`config.mk`:
```
export PLATFORM = ihp-sg13g2
export DESIGN_NAME = rr_grant_fsm
export DESIGN_NICKNAME = d
export VERILOG_FILES = /design/src/rtl/rr_grant_fsm.sv
export SDC_FILE = /design/constraint.sdc
export NUM_CORES = 1
export LEC_CHECK = 0
export BUFFER_PORTS_ARGS = -buffer_cell sg13g2_buf_2
export CORE_AREA = 18 18 84 87
export DETAILED_ROUTE_END_ITERATION = 16
export DIE_AREA = 0 0 102 105
export GPL_TIMING_DRIVEN = 1
export PLACE_DENSITY = 0.58
export SYNTH_ARGS = -nofsm -noshare
export SYNTH_HDL_FRONTEND = slang
export SYNTH_SLANG_ARGS = --single-unit
```
`constraint.sdc`:
```
create_clock -name clock -period 1.6 [get_ports clock]
set_clock_uncertainty 0.2 [all_clocks]
set_input_delay 0.24 -clock clock [delete_from_list [all_inputs] [get_ports clock]]
set_output_delay 0.24 -clock clock [all_outputs]
set_load 0.05 [all_outputs]
```
`src/rtl/rr_grant_fsm.sv`:
```
// Round-robin grant FSM: one registered one-hot grant at a time, fair rotation,
// and optional forced rotation after MAX_HOLD cycles when other requesters wait.
module rr_grant_fsm #(
    parameter int NUM_REQ  = 4,
    parameter int MAX_HOLD = 8
) (
    input  logic                       clock,
    input  logic                       reset,
    input  logic [NUM_REQ-1:0]         req,
    output logic [NUM_REQ-1:0]         gnt,
    output logic                       gnt_valid,
    output logic [$clog2(NUM_REQ)-1:0] gnt_id,
    output logic                       preempt
);
    localparam int ID_W  = $clog2(NUM_REQ);
    localparam int TEN_W = (MAX_HOLD < 1) ? 1 : $clog2(MAX_HOLD + 1);
    localparam logic [TEN_W-1:0] TEN_MAX    = TEN_W'(MAX_HOLD);
    localparam logic [ID_W-1:0]  LAST_ID    = ID_W'(NUM_REQ - 1);
    localparam bit               PREEMPT_EN = (MAX_HOLD != 0);

    typedef enum logic [1:0] {
        IDLE  = 2'b01,
        GRANT = 2'b10
    } state_t;

    state_t             state_q, state_d;
    logic [NUM_REQ-1:0] gnt_q, gnt_d;
    logic               gnt_valid_q, gnt_valid_d;
    logic [ID_W-1:0]    gnt_id_q, gnt_id_d;
    logic               preempt_q, preempt_d;
    logic [ID_W-1:0]    ptr_q, ptr_d;
    logic [TEN_W-1:0]   tenure_q, tenure_d;

    logic [ID_W-1:0]    sel;
    logic               found;
    int                 idx;
    logic               owner_req;
    logic               others_req;

    // First active requester at or above ptr, wrapping from the top index back to 0.
    always_comb begin
        sel   = '0;
        found = 1'b0;
        idx   = 0;
        for (int i = 0; i < NUM_REQ; i++) begin
            idx = int'(ptr_q) + i;
            if (idx >= NUM_REQ) begin
                idx = idx - NUM_REQ;
            end
            if (!found && req[ID_W'(idx)]) begin
                found = 1'b1;
                sel   = ID_W'(idx);
            end
        end
    end

    assign owner_req  = req[gnt_id_q];
    assign others_req = |(req & ~gnt_q);

    always_comb begin
        state_d     = state_q;
        gnt_d       = gnt_q;
        gnt_valid_d = gnt_valid_q;
        gnt_id_d    = gnt_id_q;
        preempt_d   = 1'b0;
        ptr_d       = ptr_q;
        tenure_d    = tenure_q;

        case (state_q)
            IDLE: begin
                gnt_d       = '0;
                gnt_valid_d = 1'b0;
                if (found) begin
                    gnt_d[sel]  = 1'b1;
                    gnt_valid_d = 1'b1;
                    gnt_id_d    = sel;
                    tenure_d    = TEN_W'(1);
                    ptr_d       = (sel == LAST_ID) ? '0 : sel + 1'b1;
                    state_d     = GRANT;
                end
            end
            GRANT: begin
                // Release is checked first so a dropping owner never reports preempt.
                if (!owner_req) begin
                    gnt_d       = '0;
                    gnt_valid_d = 1'b0;
                    state_d     = IDLE;
                end else if (PREEMPT_EN && tenure_q == TEN_MAX && others_req) begin
                    gnt_d       = '0;
                    gnt_valid_d = 1'b0;
                    preempt_d   = 1'b1;
                    state_d     = IDLE;
                end else if (PREEMPT_EN && tenure_q != TEN_MAX) begin
                    tenure_d = tenure_q + 1'b1;
                end
            end
            default: begin
                gnt_d       = '0;
                gnt_valid_d = 1'b0;
                state_d     = IDLE;
            end
        endcase
    end

    always_ff @(posedge clock or posedge reset) begin
        if (reset) begin
            state_q     <= IDLE;
            gnt_q       <= '0;
            gnt_valid_q <= 1'b0;
            gnt_id_q    <= '0;
            preempt_q   <= 1'b0;
            ptr_q       <= '0;
            tenure_q    <= '0;
        end else begin
            state_q     <= state_d;
            gnt_q       <= gnt_d;
            gnt_valid_q <= gnt_valid_d;
            gnt_id_q    <= gnt_id_d;
            preempt_q   <= preempt_d;
            ptr_q       <= ptr_d;
            tenure_q    <= tenure_d;
        end
    end

    assign gnt       = gnt_q;
    assign gnt_valid = gnt_valid_q;
    assign gnt_id    = gnt_id_q;
    assign preempt   = preempt_q;

endmodule

```
==> run_summary.xml, run 1 <==
<?xml version="1.0" encoding="UTF-8"?>
<metrics>
  <group name="sta">
    <metric name="slew-limit-headroom" unit="%">87.8</metric>
    <metric name="hold_viol_final" unit="">0</metric>
    <metric name="fin_crit_sh" unit="%">76.9</metric>
    <metric name="max_slew.worst_pin.slew" unit="ns">0.305</metric>
    <metric name="finalCriticalPeriod" unit="ns">1.23</metric>
    <metric name="achievable-frequency" unit="MHz">813</metric>
    <metric name="rsz_0062_raised_after_global_routing" unit="">false</metric>
    <metric name="slew_violations" unit="">0</metric>
    <metric name="setup-violations-final" unit="">0</metric>
    <metric name="fin_tns_setup" unit="ns">0</metric>
    <metric name="final_worst_path_setup_slack" unit="ns">0.370</metric>
    <metric name="drv_fanout" unit="">0</metric>
  </group>
  <group name="global_route">
    <metric name="antenna_violations_before_repair" unit="">0</metric>
    <metric name="grt_start_max_net_pins" unit="">9</metric>
    <metric name="via_count_of_the_first_global_routing_pass" unit="">671</metric>
    <metric name="groute.usage.overall" unit="%">3.56</metric>
    <metric name="grt_overflow" unit="">0</metric>
    <metric name="grt_first_pass_wirelength" unit="um">4010</metric>
  </group>
  <group name="place">
    <metric name="pre_cts_slack" unit="ns">0.249</metric>
    <metric name="numPortBuffers" unit="">13</metric>
    <metric name="place_inst" unit="">99</metric>
    <metric name="place.gp.congestion" unit="">0.478</metric>
    <metric name="detailedPlacementHpwl" unit="um">1880</metric>
  </group>
  <group name="status">
    <metric name="run_status" unit="">completed</metric>
  </group>
  <group name="route">
    <metric name="dr_vias_cell" unit="">5.98</metric>
    <metric name="drt_pre_antenna_iters" unit="">4</metric>
    <metric name="antenna_left" unit="">0</metric>
    <metric name="drt_initial_violations" unit="">12</metric>
    <metric name="finalWirelength" unit="um">2400</metric>
    <metric name="dr_total_vias" unit="">622</metric>
    <metric name="detail_route.wl_per_cell" unit="um">23.1</metric>
    <metric name="drc_errors" unit="">0</metric>
  </group>
  <group name="run">
    <metric name="maxCapViolCount" unit="">0</metric>
  </group>
  <group name="clocking">
    <metric name="clk_transition_reported_paths" unit="ns">0.05</metric>
    <metric name="clock-sinks" unit="">16</metric>
    <metric name="worst_skew_pair.late_latency" unit="ns">0.18</metric>
    <metric name="cts_max_path_buffers" unit="">2</metric>
    <metric name="clock_tree.root_cell" unit="">sg13g2_buf_2</metric>
    <metric name="cts_hold_buffers" unit="">0</metric>
    <metric name="cts_tree" unit="">built</metric>
    <metric name="postCtsResizedCells" unit="">0</metric>
    <metric name="htreeDepth" unit="">2</metric>
    <metric name="post-cts-setup-buffers" unit="">0</metric>
    <metric name="numCtsBuffers" unit="">5</metric>
  </group>
  <group name="synthesis">
    <metric name="seq_area_frac_synth" unit="%">54.6</metric>
    <metric name="mappedNetlistArea" unit="um^2">1440</metric>
    <metric name="avgSynthCellArea" unit="um^2">17.3</metric>
    <metric name="yosys_warnings" unit="">1</metric>
    <metric name="syn_inst" unit="">83</metric>
    <metric name="synth_seq_cells" unit="">16</metric>
    <metric name="post_synth_num_cell_types" unit="">25</metric>
    <metric name="postSynthNetCount" unit="">89</metric>
    <metric name="postSynth.topFlopCell" unit="">sg13g2_dfrbpq_1</metric>
  </group>
  <group name="finish">
    <metric name="n_fill_cell" unit="">290</metric>
    <metric name="total_area_of_multi_input_combinational_cells" unit="um^2">599</metric>
    <metric name="antennaDiodeCount" unit="">0</metric>
    <metric name="stdcell_count" unit="">104</metric>
    <metric name="flow.area_growth_from_synthesis" unit="%">12.8</metric>
    <metric name="finalNetCount" unit="">112</metric>
    <metric name="post_route_cells_drive_above_1_share" unit="%">19.2</metric>
    <metric name="layout.area.seq" unit="um^2">784</metric>
  </group>
  <group name="pwr">
    <metric name="worst_ir_drop_vdd" unit="mV">4.32</metric>
    <metric name="total_power" unit="uW">1430</metric>
    <metric name="power_density_over_the_cells" unit="nW/um^2">881</metric>
    <metric name="p_leak" unit="uW">0.184</metric>
  </group>
  <group name="floorplanning">
    <metric name="floorplan.io_pins" unit="">14</metric>
    <metric name="die_area" unit="um^2">10700</metric>
    <metric name="nWellTaps" unit="">0</metric>
    <metric name="num_rows" unit="">18</metric>
    <metric name="dieHeight" unit="um">105</metric>
    <metric name="core_region_area" unit="um^2">4470</metric>
    <metric name="die_extent_in_x" unit="um">102</metric>
    <metric name="initial_standard_cell_utilization_of_the_core" unit="%">32.1</metric>
  </group>
  <group name="setup_path">
    <metric name="r2r_slack" unit="ns">0.37</metric>
    <metric name="worst_setup_path_end_kind" unit="">flop</metric>
    <metric name="path_class" unit="">reg -&gt; reg</metric>
    <metric name="ff2ff_path_depth" unit="">5</metric>
    <metric name="crit_path_max_fanout" unit="">4</metric>
    <metric name="critPathLaunchType" unit="">flop</metric>
    <metric name="worst-endpoint-required" unit="ns">1.45</metric>
    <metric name="critical_path_arrival" unit="ns">1.08</metric>
  </group>
  <group name="hold_path">
    <metric name="hold_path.class" unit="">reg -&gt; reg</metric>
    <metric name="min_delay_path_depth" unit="">2</metric>
  </group>
</metrics>
## placed cells by master, fill, tap and decap left out, types with 2 or more instances in the layout
cell type	count
sg13g2_a21oi_1	3
sg13g2_buf_1	4
sg13g2_buf_2	18
sg13g2_dfrbpq_1	16
sg13g2_inv_1	8
sg13g2_mux2_1	2
sg13g2_nand2_1	9
sg13g2_nand2b_1	5
sg13g2_nand4_1	2
sg13g2_nor2_1	5
sg13g2_nor2b_1	2
sg13g2_nor3_1	3
sg13g2_o21ai_1	10
sg13g2_or2_1	4
sg13g2_xor2_1	2
## state kept, by name, indices dropped and copies added, names as in the netlist
register and flops:
gnt 4, tenure_q 4, gnt_id 2, ptr_q 2
state_q 2, gnt_valid 1, preempt 1
## cell families (layout without fill, tap and decap cells)
family | count (synthesis) | count (layout) | share of synthesized area, %
XOR/XNOR | 3 | 3 | 3.03
AO/OA/AOI/OAI | 17 | 17 | 11.9
AND/OR/NAND/NOR | 35 | 35 | 21.6
flip-flops | 16 | 16 | 54.6
multiplexers | 3 | 3 | 5.18
buffers and inverters | 9 | 30 | 3.67
## worst paths after layout
path | from | end
worst max-delay path | ptr_q[0] | gnt[3]
worst min-delay path | gnt[0] | gnt[0]
worst min register to register | gnt[0] | gnt[0]
max in group asynchronous | reset | gnt[1]
min in group asynchronous | reset | state_q[1]
worst max register to register | ptr_q[0] | gnt[3]
## metrics by stage
stage          hold WS (ns)  utilization (%)  cell area, um^2
2_1_floorplan        0.0954                -             1440
3_3_place_gp         0.0862             35.2             1570
6_report             0.0982             36.2             1620
5_1_grt               0.123             36.2             1620
4_1_cts               0.100             36.2             1620
3_5_place_dp         0.0863             35.2             1570
## layer usage
layer	up-vias	wire [um]	share of wire (%)	GRT usage, %
Metal5	-	0	0	0
Metal4	0	45	1.9	0
Metal3	7	1060	44	5.41
Metal2	278	1300	54	9.44
Metal1	337	-	-	-
## cell type report
class | instances | area share [%]
inverters | 8 | 2.69
flip-flops and latches | 16 | 48.4
multi-input cells | 58 | 37.0
clock buffers | 5 | 2.80
repair buffers | 17 | 9.08
## critical path: stages, from the launching register on
cell and delay, ns:
sg13g2_dfrbpq_1 0.20, sg13g2_inv_1 0.05, sg13g2_a221oi_1 0.14, sg13g2_o21ai_1 0.17
sg13g2_or4_1 0.24, sg13g2_o21ai_1 0.10
## report_power, final
group          internal [uW]  total (uW)  switching [uW]
sequential               733         802            69.1
clock                   61.7         145            83.2
combinational            195         478             283
## Yosys cell counts, types with 2 or more instances
master           number  area share (%)
sg13g2_nand2_1        9             4.6
sg13g2_nand2b_1       5             3.2
sg13g2_or2_1          4             2.5
sg13g2_dfrbpq_1      16              55
sg13g2_mux2_1         2             2.5
sg13g2_a21oi_1        3             1.9
sg13g2_nor2b_1        2             1.3
sg13g2_o21ai_1       10             6.3
sg13g2_nor3_1         3             1.9
sg13g2_inv_1          8             3.0
sg13g2_xor2_1         2             2.0
sg13g2_nor2_1         5             2.5
sg13g2_nand4_1        2             1.5
Note: power is estimated with default switching activity, not from simulation.
==> inputs of run 2 (changes only) <==
- ABC_AREA: default -> 1
- CORE_AREA: 18 18 84 87 -> 18 18 95 98
- DIE_AREA: 0 0 102 105 -> 0 0 113 116
- clock period: 1.6 -> 1.1 ns (I/O delays scaled with it)
==> run 2 against run 1 <==
Largest power group is now combinational cells; critical path depth rose by 5; core utilization grew 7.6 points; critical endpoint is now gnt_id[1]; sequential share of layout area is 17 points lower; the flow now finishes with violations (setup timing); power is 130% higher.
==> run_summary.xml, run 2 <==
<?xml version="1.0" encoding="UTF-8"?>
<metrics>
  <group name="floorplanning">
    <metric name="core_region_area" unit="um^2">5770</metric>
    <metric name="num_rows" unit="">20</metric>
    <metric name="die_extent_in_x" unit="um">113</metric>
    <metric name="nWellTaps" unit="">0</metric>
    <metric name="initial_standard_cell_utilization_of_the_core" unit="%">34.2</metric>
    <metric name="dieHeight" unit="um">116</metric>
    <metric name="floorplan.io_pins" unit="">14</metric>
    <metric name="die_area" unit="um^2">13100</metric>
  </group>
  <group name="setup_path">
    <metric name="crit_path_max_fanout" unit="">5</metric>
    <metric name="critPathLaunchType" unit="">flop</metric>
    <metric name="path_class" unit="">reg -&gt; reg</metric>
    <metric name="critical_path_arrival" unit="ns">1.22</metric>
    <metric name="worst_setup_path_end_kind" unit="">flop</metric>
    <metric name="cp_cell_sequence" unit="">buf_1, xor2_1, nand2_2, nand2_2, nor2_2, nand2_2, nand3_1, nor2_2, buf_1, a21oi_2</metric>
    <metric name="ff2ff_path_depth" unit="">10</metric>
    <metric name="worst_path_dominant_cell_family" unit="">simple AND/OR/NAND/NOR gates</metric>
    <metric name="crit_top_cell" unit="">sg13g2_nand2_2</metric>
    <metric name="worst-path-buf-inv" unit="">2</metric>
    <metric name="crit_path_top_delay_cell" unit="">sg13g2_dfrbpq_2</metric>
    <metric name="crit_path_max_incr_delay" unit="ns">0.24</metric>
    <metric name="path_depth" unit="">10</metric>
    <metric name="worst-endpoint-required" unit="ns">0.97</metric>
  </group>
  <group name="finish">
    <metric name="n_fill_cell" unit="">367</metric>
    <metric name="finalNetCount" unit="">218</metric>
    <metric name="total_area_of_multi_input_combinational_cells" unit="um^2">1050</metric>
    <metric name="post_route_cells_drive_above_1_share" unit="%">32.4</metric>
    <metric name="flow.area_growth_from_synthesis" unit="%">28.3</metric>
    <metric name="stdcell_count" unit="">213</metric>
    <metric name="finish.utilization" unit="%">43.8</metric>
    <metric name="antennaDiodeCount" unit="">0</metric>
    <metric name="layout.cell_area.non_filler" unit="um^2">2530</metric>
    <metric name="layout.area.seq" unit="um^2">797</metric>
    <metric name="most_frequent_cells_in_the_layout" unit="">38 x sg13g2_buf_1, 35 x sg13g2_nand2_1, 23 x sg13g2_nand2_2</metric>
    <metric name="leading_cell_type_in_the_layout_fill_and_taps_excluded" unit="">sg13g2_buf_1</metric>
  </group>
  <group name="sta">
    <metric name="finalCriticalPeriod" unit="ns">1.35</metric>
    <metric name="max_slew.worst_pin.slew" unit="ns">0.248</metric>
    <metric name="final_worst_path_setup_slack" unit="ns">-0.247</metric>
    <metric name="drv_fanout" unit="">0</metric>
    <metric name="hold_viol_final" unit="">0</metric>
    <metric name="rsz_0062_raised_after_global_routing" unit="">true</metric>
    <metric name="achievable-frequency" unit="MHz">742</metric>
    <metric name="slew_violations" unit="">0</metric>
    <metric name="slew-limit-headroom" unit="%">90.1</metric>
    <metric name="fin_crit_sh" unit="%">122</metric>
    <metric name="setup-violations-final" unit="">15</metric>
  </group>
  <group name="synthesis">
    <metric name="netlist_top_cells_count" unit="">39 x sg13g2_nand2_1, 22 x sg13g2_inv_1, 19 x sg13g2_nand2_2</metric>
    <metric name="seq_area_frac_synth" unit="%">39.8</metric>
    <metric name="netlist.top_cell.by_area" unit="">sg13g2_dfrbpq_1</metric>
    <metric name="synthTopCellsByArea" unit="">sg13g2_dfrbpq_1 40%, sg13g2_nand2_1 14%, sg13g2_nand2_2 10%</metric>
    <metric name="syn_inst" unit="">153</metric>
    <metric name="postSynth.topFlopCell" unit="">sg13g2_dfrbpq_1</metric>
    <metric name="synth_seq_cells" unit="">16</metric>
    <metric name="synth.most_common_cell" unit="">sg13g2_nand2_1</metric>
    <metric name="avgSynthCellArea" unit="um^2">12.9</metric>
    <metric name="postSynthNetCount" unit="">159</metric>
    <metric name="synth.top_cell.area_share" unit="%">39.8</metric>
    <metric name="yosys_warnings" unit="">1</metric>
    <metric name="post_synth_num_cell_types" unit="">23</metric>
    <metric name="mappedNetlistArea" unit="um^2">1970</metric>
  </group>
  <group name="global_route">
    <metric name="grt_first_pass_wirelength" unit="um">6240</metric>
    <metric name="groute.usage.overall" unit="%">4.27</metric>
    <metric name="via_count_of_the_first_global_routing_pass" unit="">1140</metric>
    <metric name="antenna_violations_before_repair" unit="">0</metric>
    <metric name="grt_overflow" unit="">0</metric>
    <metric name="grt_start_max_net_pins" unit="">9</metric>
  </group>
  <group name="route">
    <metric name="finalWirelength" unit="um">3680</metric>
    <metric name="wl_metal2" unit="um">1980</metric>
    <metric name="drc_errors" unit="">0</metric>
    <metric name="antenna_left" unit="">0</metric>
    <metric name="maxUsedRoutingLayer" unit="">Metal4</metric>
    <metric name="drt_initial_violations" unit="">40</metric>
    <metric name="dr_vias_cell" unit="">5.21</metric>
    <metric name="metal4WireLength" unit="um">49</metric>
    <metric name="drt_pre_antenna_iters" unit="">4</metric>
    <metric name="dr_total_vias" unit="">1109</metric>
    <metric name="metal3WireLength" unit="um">1650</metric>
    <metric name="detail_route.wl_per_cell" unit="um">17.3</metric>
  </group>
  <group name="clocking">
    <metric name="clock-sinks" unit="">16</metric>
    <metric name="cts_tree" unit="">built</metric>
    <metric name="clk_transition_reported_paths" unit="ns">0.04</metric>
    <metric name="clock_tree.root_cell" unit="">sg13g2_buf_4</metric>
    <metric name="cts_hold_buffers" unit="">0</metric>
    <metric name="numCtsBuffers" unit="">5</metric>
    <metric name="htreeDepth" unit="">2</metric>
    <metric name="worst_skew_pair.late_latency" unit="ns">0.19</metric>
    <metric name="cts_max_path_buffers" unit="">2</metric>
  </group>
  <group name="place">
    <metric name="numPortBuffers" unit="">13</metric>
    <metric name="pre_cts_slack" unit="ns">-0.240</metric>
    <metric name="post_dp_cell_area" unit="um^2">2370</metric>
    <metric name="place_inst" unit="">203</metric>
    <metric name="detailedPlacementHpwl" unit="um">2970</metric>
    <metric name="place.gp.congestion" unit="">0.453</metric>
  </group>
  <group name="pwr">
    <metric name="total_power" unit="uW">3330</metric>
    <metric name="worst_ir_drop_vdd" unit="mV">23.6</metric>
    <metric name="p_leak" unit="uW">0.215</metric>
    <metric name="power_density_over_the_cells" unit="nW/um^2">1320</metric>
  </group>
  <group name="status">
    <metric name="run_status" unit="">complete, but fails checks</metric>
    <metric name="violations_in_the_final_reports" unit="">setup timing</metric>
  </group>
  <group name="run">
    <metric name="maxCapViolCount" unit="">0</metric>
  </group>
  <group name="hold_path">
    <metric name="hold_path.class" unit="">in -&gt; async</metric>
  </group>
</metrics>
run 2: changes by cell type in the layout (fill, tap and decap cells not counted), sizes merged, moves of 4 or more:
cell	delta
or2	-4
inv	+16
nand2b	-4
buf	+39
nor2	+12
nand2	+49
run 2: final timing paths:
| path | from | to | slack (ns) |
|---|---|---|---|
| hold / removal | reset | gnt[2] | 0.04 |
| min in group clock | gnt_valid | gnt_valid | 0.13 |
| setup reg to reg | ptr_q[0] | gnt_id[1] | -0.25 |
| hold reg to reg | gnt_valid | gnt_valid | 0.13 |
| max in group asynchronous | reset | gnt_id[1] | 0.24 |
| setup / recovery | ptr_q[0] | gnt_id[1] | -0.25 |
run 2: where the power goes:
part	internal (uW)	switching [uW]
Combinational	721	1090
Clock	197	144
Sequential	1090	88.9
Total	2000	1320
run 2: repair_timing:
item,4_1_cts,5_1_grt
endpoints found under the setup margin,15,15
resized for setup,4,7
setup buffers,1,1
pin swaps,6,4
cloned,0,0
run 2: routing by layer:
layer	GRT usage (%)	up-vias
Metal5	0	-
Metal4	0	0
Metal3	7.05	8
Metal2	10.3	493
Metal1	-	608
run 2: logic make-up after synthesis:
family / after synthesis / share of synthesized area, %
xor+xnor: 2 / 1.47
flops: 16 / 39.8
simple gates: 86 / 37.4
compound gates: 24 / 12.1
buf+inv: 25 / 9.30
run 2: metrics by stage:
| stage | TNS [ns] | hold WS [ns] |
|---|---|---|
| after floorplan | -0.783 | 0.0787 |
| after global placement | -2.15 | 0.109 |
| after detailed placement | -2.59 | 0.112 |
| after CTS | -2.69 | 0.0491 |
| after global routing | -4.28 | 0.0467 |
| final | -2.94 | 0.0421 |
run 2: cell type report:
| cell class | count | area share (%) |
|---|---|---|
| clock buffer | 8 | 3.73 |
| inverter | 24 | 5.53 |
| multi-input combinational | 112 | 41.3 |
| sequential | 16 | 31.5 |
| timing repair buffer | 53 | 17.9 |
run 2: worst register-to-register path: stages (launching register included):
cell and delay [ns]:
sg13g2_dfrbpq_2 0.24, sg13g2_buf_1 0.10, sg13g2_xor2_1 0.12, sg13g2_nand2_2 0.07
sg13g2_nand2_2 0.08, sg13g2_nor2_2 0.06, sg13g2_nand2_2 0.04, sg13g2_nand3_1 0.13
sg13g2_nor2_2 0.09, sg13g2_buf_1 0.09, sg13g2_a21oi_2 0.03
==> inputs of run 3 (changes only) <==
- CELL_PAD_IN_SITES_DETAIL_PLACEMENT: default -> 0
- CELL_PAD_IN_SITES_GLOBAL_PLACEMENT: default -> 1
- PLACE_DENSITY: 0.58 -> 0.71
==> run 3 against run 2 <==
The run still ends with setup timing unresolved; core utilization increased by 2.2 points; clock power barely moved; highest routed layer unchanged; cell count rose by 4.2%; flip-flop and latch count stayed put.
==> run_summary.xml, run 3 (synthesis results as in run 2) <==
<?xml version="1.0" encoding="UTF-8"?>
<metrics>
  <group name="route">
    <metric name="detail_route.wl_per_cell" unit="um">17.9</metric>
    <metric name="dr_total_vias" unit="">1186</metric>
    <metric name="metal4WireLength" unit="um">105</metric>
    <metric name="antenna_left" unit="">0</metric>
    <metric name="drt_pre_antenna_iters" unit="">4</metric>
    <metric name="drt_initial_violations" unit="">42</metric>
    <metric name="dr_vias_cell" unit="">5.34</metric>
    <metric name="drc_errors" unit="">0</metric>
    <metric name="metal3WireLength" unit="um">1920</metric>
    <metric name="wl_metal2" unit="um">1950</metric>
    <metric name="finalWirelength" unit="um">3980</metric>
  </group>
  <group name="setup_path">
    <metric name="crit_path_max_fanout" unit="">6</metric>
    <metric name="critical_path_arrival" unit="ns">1.24</metric>
    <metric name="worst_setup_path_end_kind" unit="">flop</metric>
    <metric name="worst-endpoint-required" unit="ns">0.97</metric>
    <metric name="path_class" unit="">reg -&gt; reg</metric>
    <metric name="critPathLaunchType" unit="">flop</metric>
  </group>
  <group name="place">
    <metric name="place.gp.congestion" unit="">0.459</metric>
    <metric name="post_dp_cell_area" unit="um^2">2360</metric>
    <metric name="detailedPlacementHpwl" unit="um">3000</metric>
    <metric name="numPortBuffers" unit="">13</metric>
  </group>
  <group name="pwr">
    <metric name="worst_ir_drop_vdd" unit="mV">10.7</metric>
    <metric name="total_power" unit="uW">3560</metric>
    <metric name="p_leak" unit="uW">0.209</metric>
    <metric name="power_density_over_the_cells" unit="nW/um^2">1340</metric>
  </group>
  <group name="floorplanning">
    <metric name="floorplan.io_pins" unit="">14</metric>
    <metric name="die_extent_in_x" unit="um">113</metric>
    <metric name="num_rows" unit="">20</metric>
    <metric name="nWellTaps" unit="">0</metric>
    <metric name="dieHeight" unit="um">116</metric>
    <metric name="die_area" unit="um^2">13100</metric>
    <metric name="initial_standard_cell_utilization_of_the_core" unit="%">34.2</metric>
    <metric name="core_region_area" unit="um^2">5770</metric>
  </group>
  <group name="sta">
    <metric name="setup-violations-final" unit="">15</metric>
    <metric name="finalHoldWorstSlack" unit="ns">0.120</metric>
    <metric name="slew-limit-headroom" unit="%">92.6</metric>
    <metric name="drv_fanout" unit="">0</metric>
    <metric name="rsz_0062_raised_after_global_routing" unit="">true</metric>
    <metric name="finalCriticalPeriod" unit="ns">1.37</metric>
    <metric name="hold_viol_final" unit="">0</metric>
    <metric name="achievable-frequency" unit="MHz">730</metric>
    <metric name="slew_violations" unit="">0</metric>
    <metric name="fin_crit_sh" unit="%">125</metric>
    <metric name="final_worst_path_setup_slack" unit="ns">-0.270</metric>
    <metric name="max_slew.worst_pin.slew" unit="ns">0.185</metric>
  </group>
  <group name="status">
    <metric name="run_status" unit="">complete, but fails checks</metric>
    <metric name="violations_in_the_final_reports" unit="">setup timing</metric>
  </group>
  <group name="clocking">
    <metric name="cts_tree" unit="">built</metric>
    <metric name="clock_tree.root_cell" unit="">sg13g2_buf_4</metric>
    <metric name="clk_transition_reported_paths" unit="ns">0.04</metric>
    <metric name="numCtsBuffers" unit="">5</metric>
    <metric name="cts_max_path_buffers" unit="">2</metric>
    <metric name="worst_skew_pair.late_latency" unit="ns">0.18</metric>
    <metric name="cts_hold_buffers" unit="">0</metric>
    <metric name="htreeDepth" unit="">2</metric>
    <metric name="clock-sinks" unit="">16</metric>
  </group>
  <group name="finish">
    <metric name="n_fill_cell" unit="">366</metric>
    <metric name="antennaDiodeCount" unit="">0</metric>
    <metric name="flow.area_growth_from_synthesis" unit="%">34.8</metric>
    <metric name="leading_cell_type_in_the_layout_fill_and_taps_excluded" unit="">sg13g2_buf_1</metric>
    <metric name="layout.area.seq" unit="um^2">797</metric>
    <metric name="post_route_cells_drive_above_1_share" unit="%">33.8</metric>
    <metric name="total_area_of_multi_input_combinational_cells" unit="um^2">1060</metric>
    <metric name="most_frequent_cells_in_the_layout" unit="">45 x sg13g2_buf_1, 31 x sg13g2_nand2_1, 27 x sg13g2_nand2_2</metric>
    <metric name="finalNetCount" unit="">227</metric>
    <metric name="layout.cell_area.non_filler" unit="um^2">2660</metric>
  </group>
  <group name="global_route">
    <metric name="antenna_violations_before_repair" unit="">0</metric>
    <metric name="grt_overflow" unit="">0</metric>
    <metric name="grt_first_pass_wirelength" unit="um">6300</metric>
    <metric name="grt_start_max_net_pins" unit="">9</metric>
    <metric name="groute.usage.overall" unit="%">4.32</metric>
    <metric name="via_count_of_the_first_global_routing_pass" unit="">1155</metric>
  </group>
  <group name="hold_path">
    <metric name="hold_path.class" unit="">reg -&gt; reg</metric>
  </group>
  <group name="run">
    <metric name="maxCapViolCount" unit="">0</metric>
  </group>
</metrics>
## run 3: repair_timing
| item | in CTS | in global routing |
|---|---|---|
| cloned | 0 | 0 |
| pin swaps | 3 | 9 |
| endpoints found under the setup margin | 15 | 15 |
| gates resized for setup | 5 | 13 |
| setup buffers | 5 | 11 |
## run 3: layer usage
metal	vias up	global-route usage, %	share of wire, %
Metal5	-	0	0
Metal4	0	0	2.6
Metal3	19	8.12	48
Metal2	542	9.22	49
Metal1	625	-	-
## run 3: per-stage QoR
| step | setup TNS, ns | worst slack [ns] | utilization (%) | instances |
|---|---|---|---|---|
| final | -3.02 | -0.270 | 46.0 | 222 |
| after floorplan | -0.783 | -0.103 | - | 153 |
| after global placement | -2.29 | -0.255 | 40.8 | 199 |
| after CTS | -2.89 | -0.242 | 43.7 | 212 |
| after detailed placement | -2.56 | -0.263 | 40.8 | 199 |
| after global routing | -4.27 | -0.360 | 46.0 | 222 |
## run 3: final cells by class
class / instances / share of cell area, %
Clock buffer: 8 / 3.55
Inverter: 24 / 5.46
Multi-Input combinational cell: 112 / 39.8
Sequential cell: 16 / 30.0
Timing Repair Buffer: 62 / 21.2
## run 3: worst paths after layout
kind / start / cells past startpoint / slack, ns / end
max: ptr_q[0] / 12 / -0.27 / ptr_q[1]
min: gnt_valid / 1 / 0.12 / gnt_valid
max reg2reg: ptr_q[0] / 12 / -0.27 / ptr_q[1]
min reg2reg: gnt_valid / 1 / 0.12 / gnt_valid
max in group asynchronous: reset / 3 / 0.45 / gnt_id[1]
min in group asynchronous: reset / 2 / 0.13 / ptr_q[0]
## run 3: where the power goes
part / internal, uW / switching (uW) / total, uW
sequential: 1090 / 90.1 / 1180
combinational: 879 / 1170 / 2040
clock: 197 / 142 / 339
total: 2160 / 1400 / 3560
## run 3: critical path: stages, from the launching register on
cell and delay (ns):
sg13g2_dfrbpq_2 0.23, sg13g2_buf_1 0.09, sg13g2_xor2_1 0.10, sg13g2_nand2_2 0.05, sg13g2_nand2_2 0.08, sg13g2_nor2_2 0.10
sg13g2_nand2_2 0.06, sg13g2_nand3_1 0.05, sg13g2_buf_4 0.10, sg13g2_nand2_2 0.06, sg13g2_nand2_2 0.04, sg13g2_nand2_2 0.04
sg13g2_nand2_2 0.03
